$ cat src/rtl/pwm_pkg.sv
// Shared encodings for the PWM ramp sequencer: states, register map and CTRL/STATUS bit positions.
// Purely declarative; no logic, so no latency or backpressure of its own.
package pwm_pkg;
  localparam int DW_DEF = 32;

  typedef enum logic [1:0] {
    ST_IDLE  = 2'd0,
    ST_RAMP  = 2'd1,
    ST_HOLD  = 2'd2,
    ST_FAULT = 2'd3
  } state_e;

  localparam logic [2:0] A_CTRL     = 3'd0;
  localparam logic [2:0] A_PERIOD   = 3'd1;
  localparam logic [2:0] A_TARGET   = 3'd2;
  localparam logic [2:0] A_STEP     = 3'd3;
  localparam logic [2:0] A_INTERVAL = 3'd4;
  localparam logic [2:0] A_STATUS   = 3'd5;
  localparam logic [2:0] A_CURRENT  = 3'd6;

  localparam int C_START     = 0;
  localparam int C_STOP      = 1;
  localparam int C_IRQ_EN    = 2;
  localparam int C_IRQ_CLR   = 3;
  localparam int C_FAULT_CLR = 4;

  localparam int S_DONE   = 2;
  localparam int S_FAULT  = 3;
  localparam int S_IRQ_EN = 4;
endpackage

$ cat src/rtl/pwm_ramp_step.sv
// Combinational saturating step of cur toward tgt by step; never overshoots or wraps.
// Zero latency, no flow control.
module pwm_ramp_step
  import pwm_pkg::*;
#(
  parameter int DW = DW_DEF
) (
  input  logic [DW-1:0] cur_i,
  input  logic [DW-1:0] tgt_i,
  input  logic [DW-1:0] step_i,
  output logic [DW-1:0] nxt_o
);
  logic [DW:0] sum;
  logic [DW:0] diff;

  always_comb begin
    sum   = {1'b0, cur_i} + {1'b0, step_i};
    diff  = {1'b0, cur_i} - {1'b0, step_i};
    nxt_o = cur_i;
    if (cur_i < tgt_i) begin
      nxt_o = (sum >= {1'b0, tgt_i}) ? tgt_i : sum[DW-1:0];
    end else if (cur_i > tgt_i) begin
      // diff[DW] is the borrow out: step larger than cur
      nxt_o = (diff[DW] || (diff[DW-1:0] <= tgt_i)) ? tgt_i : diff[DW-1:0];
    end
  end
endmodule

$ cat src/rtl/pwm_ramp_sequencer.sv
// Avalon-MM controller sequencing a PWM core: soft start/stop duty ramp, fault shutdown, done/fault irq.
// Reads return one cycle after avs_read with no wait states; duty/period change only on period_end, START or fault.
module pwm_ramp_sequencer
  import pwm_pkg::*;
#(
  parameter int DW           = DW_DEF,
  parameter int MIN_INTERVAL = 1
) (
  input  logic          csi_clk,
  input  logic          csi_reset,
  input  logic          avs_chipselect,
  input  logic [2:0]    avs_address,
  input  logic          avs_write,
  input  logic [31:0]   avs_writedata,
  input  logic          avs_read,
  output logic [31:0]   avs_readdata,
  input  logic          coe_period_end,
  input  logic          coe_fault,
  output logic          coe_pwm_en,
  output logic [DW-1:0] coe_pwm_t,
  output logic [DW-1:0] coe_pwm_d,
  output logic          ins_irq
);
  localparam logic [31:0] MIN_IVL = 32'(MIN_INTERVAL);

  state_e        state_q, state_d;
  logic          en_q, en_d, stopping_q, stopping_d, done_q, done_d, fault_q, fault_d;
  logic          irq_en_q, irq_en_d, done_evt_q, done_evt_d, fault_evt_q, fault_evt_d;
  logic [DW-1:0] period_q, period_d, target_q, target_d, step_q, step_d;
  logic [DW-1:0] cur_q, cur_d, pwm_t_q, pwm_t_d;
  logic [31:0]   interval_q, interval_d, ivl_q, ivl_d, rdata_q, rdata_d;

  logic          wr, rd, ctrl_wr, start_c, stop_c, irq_clr_c, fault_clr_c;
  logic [DW-1:0] tgt_eff, step_nxt;
  logic [31:0]   ivl_load;

  assign wr          = avs_chipselect & avs_write;
  assign rd          = avs_chipselect & avs_read;
  assign ctrl_wr     = wr && (avs_address == A_CTRL);
  assign start_c     = ctrl_wr & avs_writedata[C_START];
  assign stop_c      = ctrl_wr & avs_writedata[C_STOP];
  assign irq_clr_c   = ctrl_wr & avs_writedata[C_IRQ_CLR];
  assign fault_clr_c = ctrl_wr & avs_writedata[C_FAULT_CLR];

  // Stopping overrides the programmed target with the soft-stop target of zero.
  assign tgt_eff  = stopping_q ? '0 : ((target_q < period_q) ? target_q : period_q);
  assign ivl_load = (interval_q < MIN_IVL) ? MIN_IVL : interval_q;

  pwm_ramp_step #(.DW(DW)) u_step (
    .cur_i  (cur_q),
    .tgt_i  (tgt_eff),
    .step_i (step_q),
    .nxt_o  (step_nxt)
  );

  always_comb begin
    state_d     = state_q;
    en_d        = en_q;
    stopping_d  = stopping_q;
    done_d      = done_q;
    fault_d     = fault_q;
    irq_en_d    = irq_en_q;
    done_evt_d  = done_evt_q;
    fault_evt_d = fault_evt_q;
    period_d    = period_q;
    target_d    = target_q;
    step_d      = step_q;
    interval_d  = interval_q;
    ivl_d       = ivl_q;
    cur_d       = cur_q;
    pwm_t_d     = pwm_t_q;
    rdata_d     = rdata_q;

    if (wr) begin
      case (avs_address)
        A_PERIOD:   period_d   = DW'(avs_writedata);
        A_TARGET:   target_d   = DW'(avs_writedata);
        A_STEP:     step_d     = DW'(avs_writedata);
        A_INTERVAL: interval_d = avs_writedata;
        default: ;
      endcase
    end
    if (ctrl_wr) irq_en_d = avs_writedata[C_IRQ_EN];

    if (rd) begin
      rdata_d = '0;
      case (avs_address)
        A_PERIOD:   rdata_d = 32'(period_q);
        A_TARGET:   rdata_d = 32'(target_q);
        A_STEP:     rdata_d = 32'(step_q);
        A_INTERVAL: rdata_d = interval_q;
        A_STATUS: begin
          rdata_d[1:0]     = state_q;
          rdata_d[S_DONE]  = done_q;
          rdata_d[S_FAULT] = fault_q;
          rdata_d[S_IRQ_EN] = irq_en_q;
        end
        A_CURRENT:  rdata_d = 32'(cur_q);
        default: ;
      endcase
    end

    if (en_q && coe_period_end) pwm_t_d = period_q;

    if (coe_fault && (state_q != ST_IDLE)) begin
      state_d    = ST_FAULT;
      en_d       = 1'b0;
      cur_d      = '0;
      fault_d    = 1'b1;
      stopping_d = 1'b0;
    end else begin
      case (state_q)
        ST_IDLE: begin
          if (start_c && !stop_c) begin
            state_d    = ST_RAMP;
            en_d       = 1'b1;
            cur_d      = '0;
            ivl_d      = ivl_load;
            done_d     = 1'b0;
            stopping_d = 1'b0;
            pwm_t_d    = period_q;
          end
        end
        ST_RAMP, ST_HOLD: begin
          if (stop_c) begin
            stopping_d = 1'b1;
            state_d    = ST_RAMP;
          end else if (state_q == ST_RAMP) begin
            if (coe_period_end) begin
              if (ivl_q <= 32'd1) begin
                cur_d = step_nxt;
                ivl_d = ivl_load;
                if (step_nxt == tgt_eff) begin
                  done_d = 1'b1;
                  if (stopping_q) begin
                    en_d       = 1'b0;
                    stopping_d = 1'b0;
                    state_d    = ST_IDLE;
                  end else begin
                    state_d = ST_HOLD;
                  end
                end
              end else begin
                ivl_d = ivl_q - 32'd1;
              end
            end
          end else if (tgt_eff != cur_q) begin
            done_d  = 1'b0;
            state_d = ST_RAMP;
          end
        end
        default: begin
          // Only reached with coe_fault low, so a clear here is always honoured.
          if (fault_clr_c) begin
            fault_d = 1'b0;
            state_d = ST_IDLE;
          end
        end
      endcase
    end

    if (irq_clr_c) begin
      done_evt_d  = 1'b0;
      fault_evt_d = 1'b0;
    end
    if (done_d && !done_q)   done_evt_d  = 1'b1;
    if (fault_d && !fault_q) fault_evt_d = 1'b1;
  end

  always_ff @(posedge csi_clk) begin
    if (csi_reset) begin
      state_q     <= ST_IDLE;
      en_q        <= 1'b0;
      stopping_q  <= 1'b0;
      done_q      <= 1'b0;
      fault_q     <= 1'b0;
      irq_en_q    <= 1'b0;
      done_evt_q  <= 1'b0;
      fault_evt_q <= 1'b0;
      period_q    <= '0;
      target_q    <= '0;
      step_q      <= '0;
      interval_q  <= '0;
      ivl_q       <= '0;
      cur_q       <= '0;
      pwm_t_q     <= '0;
      rdata_q     <= '0;
    end else begin
      state_q     <= state_d;
      en_q        <= en_d;
      stopping_q  <= stopping_d;
      done_q      <= done_d;
      fault_q     <= fault_d;
      irq_en_q    <= irq_en_d;
      done_evt_q  <= done_evt_d;
      fault_evt_q <= fault_evt_d;
      period_q    <= period_d;
      target_q    <= target_d;
      step_q      <= step_d;
      interval_q  <= interval_d;
      ivl_q       <= ivl_d;
      cur_q       <= cur_d;
      pwm_t_q     <= pwm_t_d;
      rdata_q     <= rdata_d;
    end
  end

  assign avs_readdata = rdata_q;
  assign coe_pwm_en   = en_q;
  assign coe_pwm_t    = pwm_t_q;
  assign coe_pwm_d    = cur_q;
  assign ins_irq      = irq_en_q & (done_evt_q | fault_evt_q);
endmodule

$ cat config.mk
export PLATFORM = ihp-sg13g2
export DESIGN_NAME = pwm_ramp_sequencer
export DESIGN_NICKNAME = d
export VERILOG_FILES = /design/src/rtl/pwm_pkg.sv /design/src/rtl/pwm_ramp_step.sv /design/src/rtl/pwm_ramp_sequencer.sv
export SDC_FILE = /design/constraint.sdc
export NUM_CORES = 1
export LEC_CHECK = 0
export CAP_MARGIN = 20
export CORE_MARGIN = 20
export CORE_UTILIZATION = 55
export CTS_CLUSTER_DIAMETER = 40
export DETAILED_ROUTE_END_ITERATION = 8
export DONT_BUFFER_PORTS = 1
export PLACE_DENSITY = 0.71
export SKIP_LAST_GASP = 1
export SLEW_MARGIN = 20
export SYNTH_ARGS = -nofsm -noshare
export SYNTH_HDL_FRONTEND = slang
export SYNTH_HIERARCHICAL = 1
export SYNTH_SLANG_ARGS = --single-unit
$ cat constraint.sdc
create_clock -name csi_clk -period 14.76 [get_ports csi_clk]
set_clock_uncertainty 0.2 [all_clocks]
set_input_delay 1.476 -clock csi_clk [delete_from_list [all_inputs] [get_ports csi_clk]]
set_output_delay 1.476 -clock csi_clk [all_outputs]
set_load 0.005 [all_outputs]
==> results.py, run 1 <==
metrics = {
    "outcome": {
        "status": "finished with violations",
        "violations": "fanout limit",
    },
    "timing": {
        "final-hold-violation-count": 0,
        "worstMarginPinSlew_ns": 0.605,
        "setup_tns_ns": 0,
        "slew_violations": 0,
        "period_needed_ns": 7.18,
        "slew_headroom_pct": 75.9,
        "drv_fanout": 1,
        "rsz0062_at_grt": "false",
        "fmax_mhz": 139,
        "setup_viol": 0,
        "finalCritPeriodShare_pct": 48.7,
    },
    "cts": {
        "cts_buffer_depth": 3,
        "clk_latency_ns": 0.33,
        "root_buffer": "buf_16",
        "ctsHoldBuffers": 0,
        "cts_buffers": 84,
        "clk_transition_reported_paths_ns": 0.02,
        "cts_resized": 0,
        "htree_levels": 4,
        "cts_tree": "built",
        "cts_sinks": 265,
        "postCtsSetupBuffers": 0,
    },
    "detailed_routing": {
        "metal2_length_um": 59700,
        "ant_nets": 0,
        "drt-vias-per-instance": 7.23,
        "drt_iter0_markers": 3055,
        "metal4_length_um": 15800,
        "vias": 30200,
        "firstDrtPassIters": 5,
        "drc": 0,
        "wl_metal3_um": 68000,
        "routed_wl_um": 146000,
        "wl_per_cell_um": 34.9,
    },
    "worst_setup_path": {
        "cp_common_cell": "buf_1",
        "cp-start-kind": "register",
        "crit_type": "register to register",
        "crit_required_ns": 14.75,
        "critPathMaxStageDelay_ns": 0.34,
        "crit_family": "simple AND/OR/NAND/NOR gates",
        "cp_data_arrival_time_ns": 7.17,
        "crit_buf_inv": 10,
        "end_kind": "register",
        "path_max_fanout": 8,
        "cp_slowest_cell": "a221oi_1",
    },
    "synthesis": {
        "synth_area_um2": 48300,
        "synth_top_cell_area_share_pct": 26.9,
        "synth_ff_type": "dfrbpq_1",
        "synth_area_leaders": "dfrbpq_1 (27%), nand2_1 (9.6%), a21oi_1 (9.1%), o21ai_1 (5.2%), buf_1 (4.5%)",
        "yosys_warnings": 4,
        "synth_cells": 3949,
        "ys_ff_latch": 265,
        "synthDistinctLibCells": 47,
        "postSynthAreaPerCell_um2": 12.2,
        "yosysSeqAreaShare_pct": 26.9,
        "yosys.area.top_type": "dfrbpq_1",
    },
    "cells_and_area": {
        "n_antenna_cell": 0,
        "final_cell_mix": "nand2_1 (638), a21oi_1 (487), buf_1 (314)",
        "final_area_um2": 52100,
        "nNetsFinal": 4160,
        "syn_to_final_growth_pct": 7.83,
        "fillers": 4874,
        "layout_commonest_cell": "nand2_1",
        "drive_gt1_share_pct": 4.26,
    },
    "die": {
        "fp.dieH_um": 336,
        "num_io_pins": 140,
        "die_w_um": 336,
        "core_um2": 86200,
        "dieArea_um2": 113000,
        "num_tap_cells": 0,
        "rows": 77,
        "start_util_pct": 56.1,
    },
    "worst_hold_path": {
        "hold_path.class": "register to register",
    },
    "pwr": {
        "power_density_nw_per_um2": 51.7,
        "ir_drop_mv": 2.71,
        "p_leak_uw": 2.37,
    },
    "job": {
        "drv_cap": 0,
    },
    "placement": {
        "dp_hpwl_um": 116000,
        "io_buffers": 0,
        "routabilityCongestion": 0.696,
        "place_area_um2": 47100,
    },
    "global_routing": {
        "grt_pass1_vias": 28300,
        "antenna_found_initial": 0,
        "grt_max_degree": 233,
        "grt_pass1_wl_um": 211000,
        "grt_overflow": 0,
        "grt_usage_pct": 16.3,
    },
}
==> cells by family (layout without fill, tap and decap cells) <==
logic type / count (synthesis) / in the layout / share of synthesized area, %
simple gates: 1662 / 1662 / 29.7
xor+xnor: 139 / 139 / 4.18
flops: 265 / 265 / 26.9
compound gates: 1122 / 1122 / 23.7
buf+inv: 704 / 667 / 13.5
mux: 56 / 56 / 2.11
other cells: 1 / 265 / 0.0150
==> cells in the mapped netlist, types with 97 or more instances <==
| library cell | instances |
|---|---|
| a221oi_1 | 133 |
| a22oi_1 | 166 |
| o21ai_1 | 275 |
| inv_1 | 205 |
| nand2_1 | 638 |
| xnor2_1 | 106 |
| nand2b_1 | 112 |
| buf_1 | 299 |
| dfrbpq_1 | 265 |
| nor3_1 | 97 |
| a21oi_1 | 487 |
| nand3_1 | 131 |
| nor2_1 | 263 |
==> power by group <==
part,switching [uW],internal [uW]
clock,370,1020
sequential,7.12,983
combinational,218,91.9
==> worst reg2reg max path, delay by kind of cell (launching register included) <==
kind,cells,stage delay (ns)
AOI/OAI and AO/OA,12,1.45
DFF,1,0.22
and+or+nand+nor,22,3.52
buffers and inverters,10,1.67
==> flip-flops by register name, indices dropped and copies added (netlist names), 2 cells and up <==
register and count:
coe_pwm_t 32, period_q 32, target_q 32, state_q 2, avs_readdata 32, interval_q 32, step_q 32, ivl_q 32
coe_pwm_d 32
==> routing by layer <==
metal | vias up | share of wire, % | track usage [%]
Metal3 | 1977 | 47 | 27.8
Metal2 | 14100 | 41 | 35.6
Metal4 | 249 | 11 | 2.10
Metal1 | 13900 | - | -
Metal5 | - | 1.5 | 0.366
==> metrics by stage <==
stage,hold WS [ns],utilization [%],setup slack (ns),std cells,total power [uW]
floorplan,0.0741,-,9.73,4213,1270
global placement,0.0867,54.7,8.19,4032,1290
detailed placement,0.0907,54.7,7.97,4032,1290
CTS,0.0964,60.5,7.89,4176,2670
global route,0.112,60.5,7.15,4176,2750
finish,0.0956,60.5,7.58,4176,2690
==> path summary, 6_finish.rpt <==
check | slack [ns] | to | depth (start not counted) | start
worst min-delay path | 0.1 | ivl_q[31] | 2 | ivl_q[31]
worst max-delay path | 7.58 | state_q[1] | 44 | period_q[29]
worst min register to register | 0.1 | ivl_q[31] | 2 | ivl_q[31]
worst max register to register | 7.58 | state_q[1] | 44 | period_q[29]
==> layout make-up <==
cell class	count	area [um^2]	area share, %
Sequential cell	265	13000	24.9
Tie cell	265	1920	3.69
Multi-Input combinational cell	2979	28800	55.3
Clock inverter	38	283	0.543
Inverter	209	1150	2.21
Timing Repair Buffer	314	2280	4.37
Clock buffer	106	4680	8.98
No activity file was read; power rests on OpenSTA's default activity.
==> run 2, diff against run 1 <==
--- a/config.mk
+++ b/config.mk
@@ -5,13 +5,14 @@
 export SDC_FILE = /design/constraint.sdc
 export NUM_CORES = 1
 export LEC_CHECK = 0
+export ABC_AREA = 1
 export CAP_MARGIN = 20
 export CORE_MARGIN = 20
 export CORE_UTILIZATION = 55
 export CTS_CLUSTER_DIAMETER = 40
 export DETAILED_ROUTE_END_ITERATION = 8
 export DONT_BUFFER_PORTS = 1
-export PLACE_DENSITY = 0.71
+export PLACE_DENSITY = 0.72
 export SKIP_LAST_GASP = 1
 export SLEW_MARGIN = 20
 export SYNTH_ARGS = -nofsm -noshare
==> constraint.sdc (replaced) <==
create_clock -name csi_clk -period 7.2 [get_ports csi_clk]
set_clock_uncertainty 0.2 [all_clocks]
set_input_delay 0.72 -clock csi_clk [delete_from_list [all_inputs] [get_ports csi_clk]]
set_output_delay 0.72 -clock csi_clk [all_outputs]
set_load 0.005 [all_outputs]
==> run 2 against run 1 <==
Compared with the run above:
- the run still ends with fanout limit unresolved
- flip-flop and latch count stayed put
- clock power increased by 76%
- hold slack better by 0.0065 ns
- sequential share of layout area up 3.9 points
- critical path type unchanged
==> results.py, run 2 <==
metrics = {
    "cts": {
        "postCtsSetupBuffers": 0,
        "ctsHoldBuffers": 0,
        "cts_resized": 0,
        "root_buffer": "buf_8",
        "htree_levels": 4,
        "clk_transition_reported_paths_ns": 0.02,
        "clk_latency_ns": 0.40,
        "cts_tree": "built",
        "cts_sinks": 265,
        "cts_buffers": 75,
        "cts_buffer_depth": 3,
    },
    "die": {
        "fp.dieH_um": 307,
        "core_um2": 69400,
        "die_w_um": 307,
        "num_io_pins": 140,
        "dieArea_um2": 94000,
        "rows": 69,
        "start_util_pct": 56.3,
        "num_tap_cells": 0,
    },
    "detailed_routing": {
        "firstDrtPassIters": 7,
        "drc": 0,
        "wl_per_cell_um": 29.7,
        "wl_metal3_um": 49500,
        "ant_nets": 0,
        "vias": 24300,
        "drt-vias-per-instance": 6.50,
        "metal4_length_um": 10800,
        "metal2_length_um": 50200,
        "highest_layer": "Metal5",
        "routed_wl_um": 111000,
        "drt_iter0_markers": 1991,
    },
    "synthesis": {
        "yosysSeqAreaShare_pct": 33.2,
        "ys_ff_latch": 265,
        "yosysMostFrequentCell": "nand2_1",
        "synth_top_cell_area_share_pct": 33.2,
        "yosys_warnings": 4,
        "yosys.area_share.simple_pct": 33.2,
        "synth_compound_area_share_pct": 19.6,
        "synth_comb_area_leader": "simple AND/OR/NAND/NOR gates",
        "synth_xor_area_share_pct": 3.68,
        "synth.mux.area_fraction_pct": 0,
        "synthTopCellsByCount": "nand2_1 (541), a21oi_1 (398), inv_1 (384)",
        "yosys.area.top_type": "dfrbpq_1",
        "synthDistinctLibCells": 36,
        "synth_cells": 3332,
        "postSynthAreaPerCell_um2": 11.7,
        "synth_ff_type": "dfrbpq_1",
        "synth_area_leaders": "dfrbpq_1 (33%), nand2_1 (10%), a21oi_1 (9.2%), nor2_1 (6.7%), o21ai_1 (6.3%)",
        "synth_area_um2": 39100,
    },
    "timing": {
        "final-hold-violation-count": 0,
        "timing.final.ws_setup_ns": 0.879,
        "setup_tns_ns": 0,
        "finalCritPeriodShare_pct": 87.8,
        "drv_fanout": 1,
        "period_needed_ns": 6.32,
        "slew_violations": 0,
        "rsz0062_at_grt": "false",
        "worstMarginPinSlew_ns": 0.713,
        "slew_headroom_pct": 71.5,
        "setup_viol": 0,
        "fmax_mhz": 158,
    },
    "placement": {
        "dp_hpwl_um": 90500,
        "preCtsSetupSlack_ns": 1.20,
        "routabilityCongestion": 0.573,
        "io_buffers": 0,
        "place_area_um2": 40800,
        "dp.cells": 3624,
    },
    "cells_and_area": {
        "n_antenna_cell": 0,
        "final_cells": 3741,
        "drive_gt1_share_pct": 7.67,
        "syn_to_final_growth_pct": 15.3,
        "final_cell_mix": "nand2_1 (541), a21oi_1 (398), inv_1 (389)",
        "final_area_um2": 45000,
        "fin_util_pct": 64.9,
        "layout_commonest_cell": "nand2_1",
        "nNetsFinal": 3743,
    },
    "global_routing": {
        "grt_pass1_wl_um": 164000,
        "antenna_found_initial": 0,
        "grt_usage_pct": 15.2,
        "grt_pass1_vias": 22300,
        "grt_max_degree": 38,
        "grt_overflow": 0,
    },
    "pwr": {
        "power_density_nw_per_um2": 179,
        "ir_drop_mv": 8.17,
        "p_leak_uw": 1.76,
    },
    "worst_setup_path": {
        "timing.rr.end": "done_evt_q",
        "critPathMaxStageDelay_ns": 0.25,
        "crit_required_ns": 7.27,
        "crit_type": "register to register",
        "cp_data_arrival_time_ns": 6.39,
        "rr_worst_depth": 63,
        "cp_slowest_cell": "nor3_1",
        "end_kind": "register",
        "r2r_start": "target_q[31]",
        "cp_common_cell": "nand2_1",
        "path_max_fanout": 8,
        "r2r_slack_ns": 0.88,
        "cp-start-kind": "register",
    },
    "worst_hold_path": {
        "holdPathStages": 2,
        "holdPathEnd": "fault_evt_q",
        "min_from": "fault_evt_q",
        "hold_path.class": "register to register",
    },
    "job": {
        "drv_cap": 0,
    },
    "outcome": {
        "violations": "fanout limit",
        "status": "finished with violations",
    },
}
[run 2: changes by cell type after synthesis, moves of 51 or more]
cell / previous run / this run
buf_1: 299 / 152
inv_1: 205 / 384
nand2_2: 1 / 138
buf_2: 84 / 33
mux2_1: 55 / 0
a21oi_1: 487 / 398
nand4_1: 76 / 19
nor2_1: 263 / 359
nand2b_1: 112 / 35
nand3_1: 131 / 231
nand2_1: 638 / 541
a221oi_1: 133 / 31
a22oi_1: 166 / 89
[run 2: metrics by stage]
stage	total power (uW)	hold WS, ns
after floorplan	4860	0.0769
after global placement	5460	0.0915
after detailed placement	5530	0.0975
after CTS	7980	0.104
after global routing	8480	0.120
final	8070	0.102
[run 2: critical path, delay by kind of cell (launching register included)]
family / cells / cell delay (ns)
AO/OA/AOI/OAI: 7 / 0.64
buffers and inverters: 9 / 1.41
flip-flops: 1 / 0.17
AND/OR/NAND/NOR: 46 / 3.68
XOR/XNOR: 1 / 0.11
[run 2: logic make-up after synthesis]
kind of cell | count (synthesis)
AOI/OAI and AO/OA | 802
xor gates and xnor gates | 99
buffers and inverters | 602
DFF | 265
other | 1
and+or+nand+nor | 1563
[run 2: final cells by class]
cell class,count,area [um^2]
Multi-Input combinational cell,2464,22100
Inverter,393,2160
Sequential cell,265,13000
Timing Repair Buffer,237,1720
Clock buffer,90,3970
Clock inverter,27,212
Tie cell,265,1920
Fill cell,3738,24300
[run 2: metal layers]
layer   vias up  global-route usage (%)
Metal4       51                    1.54
Metal2    11200                    36.0
Metal3     1510                    24.4
Metal5        -                   0.168
Metal1    11600                       -
[run 2: report_power, final]
group          total, uW  switching (uW)  internal, uW
logic               3470            2260          1210
clock network       2450             665          1780
registers           2160            62.6          2100
[run 2: how the worst max path moves through the flow]
stage	startpoint	end	slack, ns	cells past startpoint
5_1_grt	target_q[31]	done_evt_q	0.37	63
4_1_cts	target_q[31]	done_evt_q	1.10	63
6_report	target_q[31]	done_evt_q	0.88	63
2_1_floorplan	period_q[19]	stopping_q	2.82	69
3_5_place_dp	target_q[31]	done_evt_q	1.20	63
3_3_place_gp	period_q[24]	state_q[0]	1.33	42
==> run 3, diff against run 2 <==
==> constraint.sdc (replaced) <==
create_clock -name csi_clk -period 8.2 [get_ports csi_clk]
set_clock_uncertainty 0.2 [all_clocks]
set_input_delay 0.82 -clock csi_clk [delete_from_list [all_inputs] [get_ports csi_clk]]
set_output_delay 0.82 -clock csi_clk [all_outputs]
set_load 0.005 [all_outputs]
==> run 3 against run 2 <==
Compared with the run above:
- the flow now finishes without violations
- clock-buffer cell count down 13
- cell area decreased by 1.9%
- maximum frequency shrank 2.1%
- clock power down 29%
- critical path depth rose by 3
- register-to-register slack improved by 0.87 ns
- final cell count down 0.29%
- sequential power down 12%
- hold slack better by 0.014 ns
- sequential share of layout area is 0.55 points higher
==> results.py, run 3 (same netlist as run 2, synthesis figures left out) <==
metrics = {
    "cells_and_area": {
        "layout_commonest_cell": "nand2_1",
        "final_cell_mix": "nand2_1 (541), a21oi_1 (398), inv_1 (394)",
        "fin_util_pct": 63.7,
        "syn_to_final_growth_pct": 13.1,
        "drive_gt1_share_pct": 7.24,
        "nNetsFinal": 3734,
        "final_cells": 3730,
        "n_antenna_cell": 0,
        "fillers": 3836,
    },
    "timing": {
        "hold_ws_ns": 0.116,
        "slew_headroom_pct": 72.4,
        "timing.final.ws_setup_ns": 1.75,
        "setup_viol": 0,
        "rsz0062_at_grt": "false",
        "finalCritPeriodShare_pct": 78.7,
        "worstMarginPinSlew_ns": 0.691,
        "period_needed_ns": 6.45,
        "setup_tns_ns": 0,
        "drv_fanout": 0,
        "fmax_mhz": 155,
        "slew_violations": 0,
        "final-hold-violation-count": 0,
    },
    "placement": {
        "routabilityCongestion": 0.530,
        "dp_hpwl_um": 90600,
        "dp.cells": 3625,
        "preCtsSetupSlack_ns": 1.83,
        "io_buffers": 0,
    },
    "detailed_routing": {
        "wl_per_cell_um": 29.3,
        "firstDrtPassIters": 5,
        "drc": 0,
        "drt-vias-per-instance": 6.45,
        "drt_iter0_markers": 1947,
        "ant_nets": 0,
        "routed_wl_um": 109000,
        "vias": 24000,
    },
    "cts": {
        "cts_tree": "built",
        "cts_sinks": 265,
        "root_buffer": "buf_8",
        "clk_transition_reported_paths_ns": 0.03,
        "cts_buffer_depth": 3,
        "cts_buffers": 65,
        "htree_levels": 3,
        "ctsHoldBuffers": 0,
        "clk_latency_ns": 0.36,
        "cts_resized": 0,
        "postCtsSetupBuffers": 0,
    },
    "worst_setup_path": {
        "r2r_start": "period_q[25]",
        "cp_common_cell": "nand2_1",
        "cp_slowest_cell": "nor2_1",
        "cp_data_arrival_time_ns": 6.47,
        "end_kind": "register",
        "critPathMaxStageDelay_ns": 0.28,
        "crit_type": "register to register",
        "path_max_fanout": 8,
        "rr_worst_depth": 66,
        "timing.rr.end": "state_q[0]",
        "r2r_slack_ns": 1.75,
        "crit_required_ns": 8.22,
        "cp-start-kind": "register",
    },
    "worst_hold_path": {
        "holdPathEnd": "ivl_q[26]",
        "hold_path.class": "register to register",
        "holdPathStages": 2,
        "min_from": "ivl_q[26]",
    },
    "die": {
        "core_um2": 69400,
        "num_io_pins": 140,
        "start_util_pct": 56.3,
        "num_tap_cells": 0,
        "rows": 69,
        "die_w_um": 307,
        "dieArea_um2": 94000,
        "fp.dieH_um": 307,
    },
    "global_routing": {
        "grt_pass1_wl_um": 162000,
        "grt_pass1_vias": 22200,
        "grt_max_degree": 38,
        "grt_usage_pct": 14.9,
        "antenna_found_initial": 0,
        "grt_overflow": 0,
    },
    "outcome": {
        "status": "complete, no violations",
    },
    "pwr": {
        "p_leak_uw": 1.78,
        "power_density_nw_per_um2": 152,
        "ir_drop_mv": 4.83,
    },
    "job": {
        "drv_cap": 0,
    },
}
-- run 3: cell count changes in the layout (fill, tap and decap cells not counted) --
| cell | before | now |
|---|---|---|
| buf_8 | 5 | 16 |
| buf_1 | 237 | 238 |
| buf_16 | 85 | 61 |
| inv_1 | 389 | 394 |
| inv_4 | 8 | 4 |
-- run 3: layout make-up --
type,count,area [um^2],area share [%]
sequential,265,13000,29.4
clock buffer,77,3140,7.12
timing repair buffer,238,1730,3.91
tie,265,1920,4.35
multi-input combinational,2464,22100,49.9
inverter,393,2160,4.89
clock inverter,28,196,0.443
-- run 3: worst max path at each step --
stage | start | to
finish | period_q[25] | state_q[0]
global route | period_q[26] | done_evt_q
CTS | target_q[31] | stopping_q
detailed placement | target_q[31] | done_evt_q
global placement | period_q[29] | state_q[0]
floorplan | period_q[19] | stopping_q
-- run 3: metal layers --
layer / up-vias / routed length [um] / global-route usage, %
Metal3: 1386 / 49000 / 24.1
Metal5: - / 433 / 0.0182
Metal2: 11000 / 49000 / 34.9
Metal4: 40 / 11000 / 1.94
Metal1: 11600 / - / -
-- run 3: critical path, delay by kind of cell, from the launching register on --
family,cells,cell delay [ns]
compound gates,8,0.76
buf+inv,8,1.24
simple gates,50,3.93
flops,1,0.21
-- run 3: power breakdown --
part	total, uW	switching [uW]	internal (uW)
combinational	3070	2010	1060
sequential	1900	57.7	1840
clock	1740	514	1230
-- run 3: per-stage QoR --
| stage | instance area [um^2] | power (uW) |
|---|---|---|
| after CTS | 44200 | 6620 |
| after global placement | 40900 | 4810 |
| after detailed placement | 40900 | 4880 |
| final | 44200 | 6710 |
| after floorplan | 41000 | 4270 |
| after global routing | 44200 | 7060 |
